## src/rtl/dlx_pipe_if.sv

```systemverilog
// DLX instruction fetch stage: drives the PC to instruction memory and fills the IF/ID register.
// Handles decode redirects, trap/illegal stops, pipeline hold and a multi-cycle memory handshake.
module dlx_pipe_if #(
    parameter logic [31:0] RESET_PC  = 32'h0000_0000,
    parameter logic [31:0] NOP_INSTR = 32'h0000_0000
) (
    input  logic        clk_i,
    input  logic        rst_ni,
    input  logic        stall_i,
    input  logic        dc_wait_i,
    input  logic        id_cond_i,
    input  logic [31:0] id_npc_i,
    input  logic        id_halt_i,
    input  logic        id_illegal_instr_i,
    output logic [31:0] im_adr_o,
    output logic        im_req_o,
    input  logic [31:0] im_rdata_i,
    input  logic        im_ack_i,
    output logic [31:0] if_id_npc_o,
    output logic [31:0] if_id_ir_o,
    output logic        if_halted_o,
    output logic        if_exc_o
);

    typedef enum logic [1:0] {StIdle, StFetch, StWait, StHalt} state_e;

    state_e      state_q, state_d;
    logic [31:0] pc_q, pc_d;
    logic [31:0] ir_q, ir_d;
    logic [31:0] npc_q, npc_d;
    logic [31:0] tgt_q, tgt_d;
    logic        pend_q, pend_d;
    logic        exc_q, exc_d;

    logic        hold;
    logic        stop;
    logic [31:0] tgt_in;
    logic [31:0] pc_inc;

    assign hold   = stall_i | dc_wait_i;
    assign stop   = id_halt_i | id_illegal_instr_i;
    assign tgt_in = {id_npc_i[31:2], 2'b00};
    assign pc_inc = pc_q + 32'd4;

    always_ff @(posedge clk_i or negedge rst_ni) begin
        if (!rst_ni) begin
            state_q <= StIdle;
        end else begin
            state_q <= state_d;
        end
    end

    always_comb begin
        state_d = state_q;
        if (!hold) begin
            unique case (state_q)
                StIdle: state_d = StFetch;
                StFetch, StWait: begin
                    if (stop) begin
                        state_d = StHalt;
                    end else if (im_ack_i) begin
                        state_d = StFetch;
                    end else begin
                        state_d = StWait;
                    end
                end
                StHalt: state_d = StHalt;
                default: state_d = StIdle;
            endcase
        end
    end

    // Moore outputs: request stays up and address stable while held
    always_comb begin
        im_req_o    = (state_q == StFetch) || (state_q == StWait);
        im_adr_o    = pc_q;
        if_halted_o = (state_q == StHalt);
        if_id_ir_o  = ir_q;
        if_id_npc_o = npc_q;
        if_exc_o    = exc_q;
    end

    // Priority: stop > redirect > ack; an ack under a pending redirect only retires the request
    always_comb begin
        pc_d   = pc_q;
        ir_d   = ir_q;
        npc_d  = npc_q;
        tgt_d  = tgt_q;
        pend_d = pend_q;
        exc_d  = exc_q;
        if (!hold) begin
            unique case (state_q)
                StIdle: begin
                end
                StFetch, StWait: begin
                    ir_d = NOP_INSTR;
                    if (stop) begin
                        exc_d  = id_illegal_instr_i;
                        pend_d = 1'b0;
                    end else if (id_cond_i) begin
                        if (im_ack_i) begin
                            pc_d   = tgt_in;
                            pend_d = 1'b0;
                        end else begin
                            tgt_d  = tgt_in;
                            pend_d = 1'b1;
                        end
                    end else if (im_ack_i) begin
                        if (pend_q) begin
                            pc_d   = tgt_q;
                            pend_d = 1'b0;
                        end else begin
                            ir_d  = im_rdata_i;
                            npc_d = pc_inc;
                            pc_d  = pc_inc;
                        end
                    end
                end
                StHalt: ir_d = NOP_INSTR;
                default: begin
                end
            endcase
        end
    end

    always_ff @(posedge clk_i or negedge rst_ni) begin
        if (!rst_ni) begin
            pc_q   <= RESET_PC;
            ir_q   <= NOP_INSTR;
            npc_q  <= RESET_PC;
            tgt_q  <= RESET_PC;
            pend_q <= 1'b0;
            exc_q  <= 1'b0;
        end else begin
            pc_q   <= pc_d;
            ir_q   <= ir_d;
            npc_q  <= npc_d;
            tgt_q  <= tgt_d;
            pend_q <= pend_d;
            exc_q  <= exc_d;
        end
    end

endmodule

```

## config.mk

```make
export PLATFORM = ihp-sg13g2
export DESIGN_NAME = dlx_pipe_if
export DESIGN_NICKNAME = d
export VERILOG_FILES = /design/src/rtl/dlx_pipe_if.sv
export SDC_FILE = /design/constraint.sdc
export NUM_CORES = 1
export LEC_CHECK = 0
export ABC_AREA = 1
export BUFFER_PORTS_ARGS = -buffer_cell sg13g2_buf_2
export CORE_MARGIN = 17
export CORE_UTILIZATION = 49
export CTS_CLUSTER_DIAMETER = 50
export DETAILED_ROUTE_END_ITERATION = 8
export PLACE_DENSITY = 0.76
export REMOVE_ABC_BUFFERS = 1
export SYNTH_ARGS = -nofsm -noshare
export SYNTH_HDL_FRONTEND = slang
export SYNTH_SLANG_ARGS = --single-unit
```

## constraint.sdc

```tcl
create_clock -name clk_i -period 2.3 [get_ports clk_i]
set_input_delay 0.345 -clock clk_i [delete_from_list [all_inputs] [get_ports clk_i]]
set_output_delay 0.345 -clock clk_i [all_outputs]
set_load 0.05 [all_outputs]
```

==> metrics.md, run 1 <==
| Metric | Value |
|---|---|
| Status | `complete, but fails checks` |
| Failing checks | `max-fanout violations` |
| Rows | `38` |
| Clk pin slew, worst setup/hold paths | `20 ps` |
| Metal3 WL | `11580 um` |
| CTS root buf | `buf_8` |
| Worst min path class | `in2reg` |
| Final cell count without fillers | `888` |
| Crit-path cells | `nand3_1 > nor3_2 > nand4_1 > nor3_2 > nand4_1 > nor3_2 > a21oi_1 > o21ai_1 > nand2b_1 > a21oi_1` |
| Critical path startpoint category | `flop` |
| Max_slew headroom | `0.8298` |
| Synth Area per Inst | `17.05 um^2` |
| Reg2reg path depth | `10` |
| Max Cap Viol | `0` |
| PortBufs | `164` |
| Switch share | `0.2498` |
| Routability cong. | `0.5318` |
| Crit path DAT | `2330 ps` |
| Area Growth Syn to Fin | `29.61%` |
| Total GRT Usage | `0.1003` |
| Hold path start | `im_rdata_i[25]` |
| Crit path top cell by count | `nor3_2` |
| Vias in the first global route | `5526` |
| Hold Path Sink | `if_id_ir_o[25]` |
| Worst r2r dst | `im_adr_o[28]` |
| Metal4 WL | `377 um` |
| Tot Pwr | `7.970 mW` |
| Die footprint | `33490 um^2` |
| Share of cells above drive strength 1 | `0.2534` |
| Drt via density | `5.965` |
| # nets final | `960` |
| Final Max Tran Viols | `0` |
| Core box area | `21300 um^2` |
| Slew @ Worst Pin | `426.8 ps` |
| Largest net degree at the start of global routing | `17` |
| Hold path depth | `3` |
| Worst reg-to-reg setup slack | `210 ps` |
| Seq/Total Area, Yosys | `0.5675` |
| Flop pwr share | `0.457` |
| Leak | `560.6 nW` |
| HPWL Detailed | `19030 um` |
| Placed Cells | `837` |
| Combinational power share | `0.181` |
| Initial antenna violation count | `0` |
| Design area | `14100 um^2` |
| ANT nets after route | `0` |
| Int Power | `5.978 mW` |
| Clock Sinks | `126` |
| Final worst slack | `205.3 ps` |
| Total CTS buffers | `49` |
| PwrDens | `565.3 nW/um^2` |
| Final setup violation count | `0` |
| # Post-CTS Setup Buffers | `0` |
| Pins over their fanout limit | `1` |
| Worst EP required | `2540 ps` |
| Clock share of power | `0.362` |
| CP Class | `reg2reg` |
| Synth cell types | `26` |
| Mean routed wirelength per cell | `27.89 um` |
| Vias | `5297` |
| Net Switching | `1.991 mW` |
| Gr ovfl total | `0` |
| Synthesized flop and latch total | `126` |
| Metal2 Wirelength | `12800 um` |
| Cell Area, Placed | `12580 um^2` |
| Global-route wire length before repair | `38500 um` |
| Tmin final | `2095 ps` |
| CP top delay family | `simple AND/OR/NAND/NOR gates` |
| Io pins | `171` |
| TAP cells | `0` |
| Post-Syn Area | `10880 um^2` |
| Synth warnings | `1` |
| Crit end category | `flop` |
| Setup Slack @ Placement | `193.1 ps` |
| Hold_buf cts | `0` |
| RR Startpoint | `im_adr_o[2]` |
| ANT cells | `0` |
| DRC viols | `0` |
| Crit-path max cell delay | `270 ps` |
| Crit-path max FO | `7` |
| Worst path bufs/invs | `0` |
| Top_reg_cell synth | `dfrbpq_1` |
| Pre-antenna DRT Iters | `4` |
| H-tree depth | `5` |
| Period Utilization, post-route | `0.9108` |
| Clock Skew | `5.802 ps` |
| Clock Path Buffers | `3` |
| Worst path slowest cell | `nand4_1` |
| Latest clock arrival within the worst-skew pair | `370 ps` |
| Chip Width | `183.0 um` |
| Worst VDD drop | `11460 uV` |
| Final wirelength | `24770 um` |
| RSZ-0062 raised after global routing | `false` |
| Die height | `183.0 um` |
| Drt initial violations | `377` |
| Post-Syn Instances | `638` |
| Resized Gates After CTS | `0` |
| Max frequency | `477.4 MHz` |
| Initial Utilization | `0.5106` |
| Final hold vios | `0` |
| CTS tree | `done` |
per-layer routing:
metal / track usage / vias to the layer above / part of all wire
Metal1: - / 2700 / -
Metal2: 0.2446 / 2496 / 0.52
Metal3: 0.1652 / 99 / 0.47
Metal4: 0 / 2 / 0.015
Metal5: 0 / - / 0.00020
power groups by stage:
stage | Sequential (mW) | Clock, mW | Combinational (mW)
after detailed placement | 3.66 | 0 | 1.44
after global placement | 3.65 | 0 | 1.42
after global routing | 3.67 | 3.02 | 1.56
after floorplan | 4.09 | 0 | 0.498
after CTS | 3.64 | 2.91 | 1.45
final | 3.64 | 2.89 | 1.44
sequential cells by signal, indices dropped and copies added, names as in the netlist:
signal and flops:
if_id_ir_o 32, if_id_npc_o 30, im_adr_o 30, tgt_q 30
state_q 2, if_exc_o 1, pend_q 1
worst max path at each step:
stage | from | to | slack (ps) | depth (start not counted)
finish | im_adr_o[2] | im_adr_o[28] | 210 | 10
global route | im_adr_o[2] | im_adr_o[21] | 6 | 10
CTS | im_adr_o[2] | im_adr_o[28] | 250 | 10
detailed placement | stall_i | if_id_npc_o[17] | 190 | 13
global placement | stall_i | if_id_npc_o[17] | 240 | 13
floorplan | stall_i | if_id_npc_o[16] | -3050 | 8
cell usage after synthesis (all sizes together) (11+ instances only):
cell type	n	area (um^2)
nor3	11	143.3
a22oi	23	249.5
nand2	59	435.5
dfrbpq	126	6173
mux2	41	743.9
xnor2	15	217.7
buf	41	339.3
inv	97	529.8
o21ai	63	571.5
a21o	14	177.8
nor2	37	268.5
a21oi	74	671.3
nand3	13	117.9
worst register-to-register path, stage delays in order, from the launching register on:
cell and delay [ps]:
dfrbpq_1 260, nand3_1 190, nor3_2 170, nand4_1 260
nor3_2 200, nand4_1 270, nor3_2 210, a21oi_1 120
o21ai_1 110, nand2b_1 80, a21oi_1 70
cell type report:
class	count	area, um^2
Clock buffer	49	1504
Clock inverter	2	10.89
Fill cell	1012	7207
Inverter	97	529.8
Multi-Input combinational cell	373	3828
Sequential cell	126	6173
Tie cell	4	29.03
Timing Repair Buffer	237	2023
through the flow:
| step | util | TNS (ps) | hold slack [ps] |
|---|---|---|---|
| after detailed placement | 0.5906 | 0 | 291.3 |
| after floorplan | - | -211650 | 297.1 |
| final | 0.6617 | 0 | 150.1 |
| after CTS | 0.6617 | 0 | 121.1 |
| after global placement | 0.5906 | 0 | 288.6 |
| after global routing | 0.6617 | 0 | 120.1 |
kinds of logic after synthesis:
logic type,count (synthesis),synth area share
XOR/XNOR,17,0.02269
buffers and inverters,138,0.07991
multiplexers,41,0.06840
flip-flops,126,0.5675
other,1,0.0006673
AND/OR/NAND/NOR,141,0.1073
AO/OA/AOI/OAI,174,0.1536
layout by cell type, fill, tap and decap left out, drive strengths merged:
cell	n
nor3	11
xnor2	15
nor2	37
nor2b	4
inv	99
nand4	6
dfrbpq	126
o21ai	63
nand2	59
a22oi	23
a21o	14
buf	286
a21oi	74
nand2b	9
and2	1
mux2	41
tielo	4
nand3	13
xor2	2
or2	1
No activity file was read; power rests on OpenSTA's default activity.
==> run 2: changes to the inputs <==
--- a/config.mk
+++ b/config.mk
@@ -7,6 +7,7 @@
 export LEC_CHECK = 0
 export ABC_AREA = 1
 export BUFFER_PORTS_ARGS = -buffer_cell sg13g2_buf_2
+export CORE_ASPECT_RATIO = 0.7
 export CORE_MARGIN = 17
 export CORE_UTILIZATION = 49
 export CTS_CLUSTER_DIAMETER = 50
==> run 2 against run 1 <==
The flow still finishes with violations (max-fanout violations). Count of clock-buffer cells in the layout is the same. Utilization shrank 0.51 points. First-iteration DRC count shrank 25%. Cell count is the same. Power is essentially flat. Clock skew grew 1.4 ps. Register-to-register slack gained 50 ps. Worst hold slack is essentially flat. Sequential share of layout area is essentially flat. Setup slack gained 55 ps. Global-route usage shrank 0.21 points. Sequential cell count is the same. Critical path type unchanged. Highest routed layer unchanged.
==> metrics.md, run 2 (synthesized netlist as in run 1, its figures left out) <==
| Metric | Value |
|---|---|
| Status | `complete, but fails checks` |
| Failing checks | `max-fanout violations` |
| Routability cong. | `0.5188` |
| Final wirelength | `24840 um` |
| Hold path depth | `3` |
| Combinational power share | `0.182` |
| Worst VDD drop | `10270 uV` |
| Drt via density | `5.997` |
| Top routing layer used | `Metal5` |
| Initial antenna violation count | `0` |
| Final hold vios | `0` |
| Crit-path max FO | `7` |
| Crit-path max cell delay | `260 ps` |
| Net Switching | `1.992 mW` |
| Gr ovfl total | `0` |
| CTS root buf | `buf_8` |
| Clock share of power | `0.360` |
| Metal4 WL | `817 um` |
| Setup Slack @ Placement | `238.5 ps` |
| Die footprint | `33650 um^2` |
| CTS tree | `done` |
| Slew @ Worst Pin | `333.3 ps` |
| Io pins | `171` |
| Max frequency | `490.2 MHz` |
| Hold path start | `im_rdata_i[14]` |
| RSZ-0062 raised after global routing | `false` |
| Share of cells above drive strength 1 | `0.2556` |
| Reg area | `6173 um^2` |
| # nets final | `960` |
| PwrDens | `564.9 nW/um^2` |
| Metal3 WL | `10560 um` |
| Int Power | `5.977 mW` |
| Metal2 Wirelength | `13430 um` |
| DRC viols | `0` |
| Vias | `5325` |
| H-tree depth | `5` |
| Global-route wire length before repair | `38770 um` |
| Switch share | `0.2499` |
| ANT cells | `0` |
| Clock Sinks | `126` |
| Final setup violation count | `0` |
| HPWL Detailed | `19130 um` |
| Area Growth Syn to Fin | `29.69%` |
| PortBufs | `164` |
| Most common cell after layout, fill and taps aside | `buf_2` |
| RR Startpoint | `im_adr_o[2]` |
| Crit path top cell by count | `nor3_2` |
| ANT nets after route | `0` |
| Clk pin slew, worst setup/hold paths | `20 ps` |
| Max_slew headroom | `0.8671` |
| Chip Width | `212.1 um` |
| Mean routed wirelength per cell | `27.97 um` |
| Crit path DAT | `2270 ps` |
| Worst path bufs/invs | `0` |
| Worst path slowest cell | `dfrbpq_1` |
| Crit end category | `flop` |
| Max Cap Viol | `0` |
| Crit-path cells | `nand2_2 > nor3_2 > nand4_1 > nor3_2 > nand4_1 > nor3_2 > nand2_2 > nor2_1 > nand2b_1 > nand3_1 > nand2b_1 > a21oi_1` |
| Largest net degree at the start of global routing | `17` |
| Worst r2r dst | `im_adr_o[29]` |
| Latest clock arrival within the worst-skew pair | `360 ps` |
| Core box area | `21480 um^2` |
| Worst EP required | `2530 ps` |
| Tmin final | `2040 ps` |
| Total CTS buffers | `49` |
| Hold Path Sink | `if_id_ir_o[14]` |
| CP Class | `reg2reg` |
| Drt initial violations | `283` |
| Leak | `570.4 nW` |
| Die height | `158.7 um` |
| Initial Utilization | `0.5063` |
| Period Utilization, post-route | `0.8870` |
| Pins over their fanout limit | `1` |
| Reg2reg path depth | `12` |
| TAP cells | `0` |
| Pre-antenna DRT Iters | `4` |
| Total GRT Usage | `0.09818` |
| Final Max Tran Viols | `0` |
| Critical path startpoint category | `flop` |
| CP top delay family | `simple AND/OR/NAND/NOR gates` |
| Hold_buf cts | `0` |
| Worst min path class | `in2reg` |
| Vias in the first global route | `5497` |
| Multi-input logic area | `3828 um^2` |
| Clock Path Buffers | `3` |
| Util after Layout | `0.6567` |
| Commonest cells after routing, fill and taps aside | `168 x buf_2, 126 x dfrbpq_1, 98 x inv_1, 74 x a21oi_1, 68 x buf_1` |
| # Post-CTS Setup Buffers | `0` |
| Max FFs per register | `32` |
| Rows | `32` |
| Flop pwr share | `0.457` |
| Worst reg-to-reg setup slack | `260 ps` |
| Resized Gates After CTS | `0` |
| Fillcell total | `1043` |
| Clock Skew | `7.161 ps` |
| Final worst slack | `259.9 ps` |
## run 2: cell count changes in the layout (fill, tap and decap cells not counted)
cell   delta
buf_2     +1
buf_1     -2
buf_4     +1
## run 2: power by group through the flow
stage	Sequential, mW	Combinational, mW	Clock [mW]
4_1_cts	3.64	1.46	2.89
6_report	3.64	1.45	2.87
2_1_floorplan	4.09	0.498	0
5_1_grt	3.68	1.57	3.02
3_5_place_dp	3.66	1.45	0
3_3_place_gp	3.64	1.42	0
## run 2: final cells by class
type	instances	area share
clock inverter	2	0.0007717
tie	4	0.002058
clock buffer	49	0.1066
multi-input combinational	373	0.2714
inverter	97	0.03756
sequential	126	0.4376
timing repair buffer	237	0.1441
## run 2: worst reg2reg max path, stage by stage, from the launching register on
cell and delay [ps]:
dfrbpq_1 260, nand2_2 100, nor3_2 90, nand4_1 210, nor3_2 220, nand4_1 220, nor3_2 250, nand2_2 120
nor2_1 130, nand2b_1 110, nand3_1 60, nand2b_1 60, a21oi_1 90
## run 2: per-stage QoR
stage / hold WS (ps) / instance area, um^2 / TNS [ps] / total power, mW / instances
floorplan: 297.1 / 10560 / -211650 / 4.591 / 600
global placement: 286.3 / 12590 / 0 / 5.061 / 837
detailed placement: 287.6 / 12590 / 0 / 5.110 / 837
CTS: 113.0 / 14110 / 0 / 7.995 / 888
global route: 119.1 / 14110 / 0 / 8.259 / 888
finish: 149.8 / 14110 / 0 / 7.969 / 888
## run 2: how the worst max path moves through the flow
stage	cells past startpoint	to	slack (ps)	from
after CTS	12	im_adr_o[29]	270	im_adr_o[2]
after detailed placement	12	im_adr_o[29]	240	im_adr_o[2]
final	12	im_adr_o[29]	260	im_adr_o[2]
after global placement	12	im_adr_o[29]	350	im_adr_o[2]
after floorplan	8	if_id_npc_o[16]	-3050	stall_i
after global routing	12	im_adr_o[29]	6	im_adr_o[2]
## run 2: per-layer routing
layer	global-route usage	vias to the layer above
Metal2	0.2525	2456
Metal4	0	2
Metal1	-	2696
Metal5	0	-
Metal3	0.1509	171
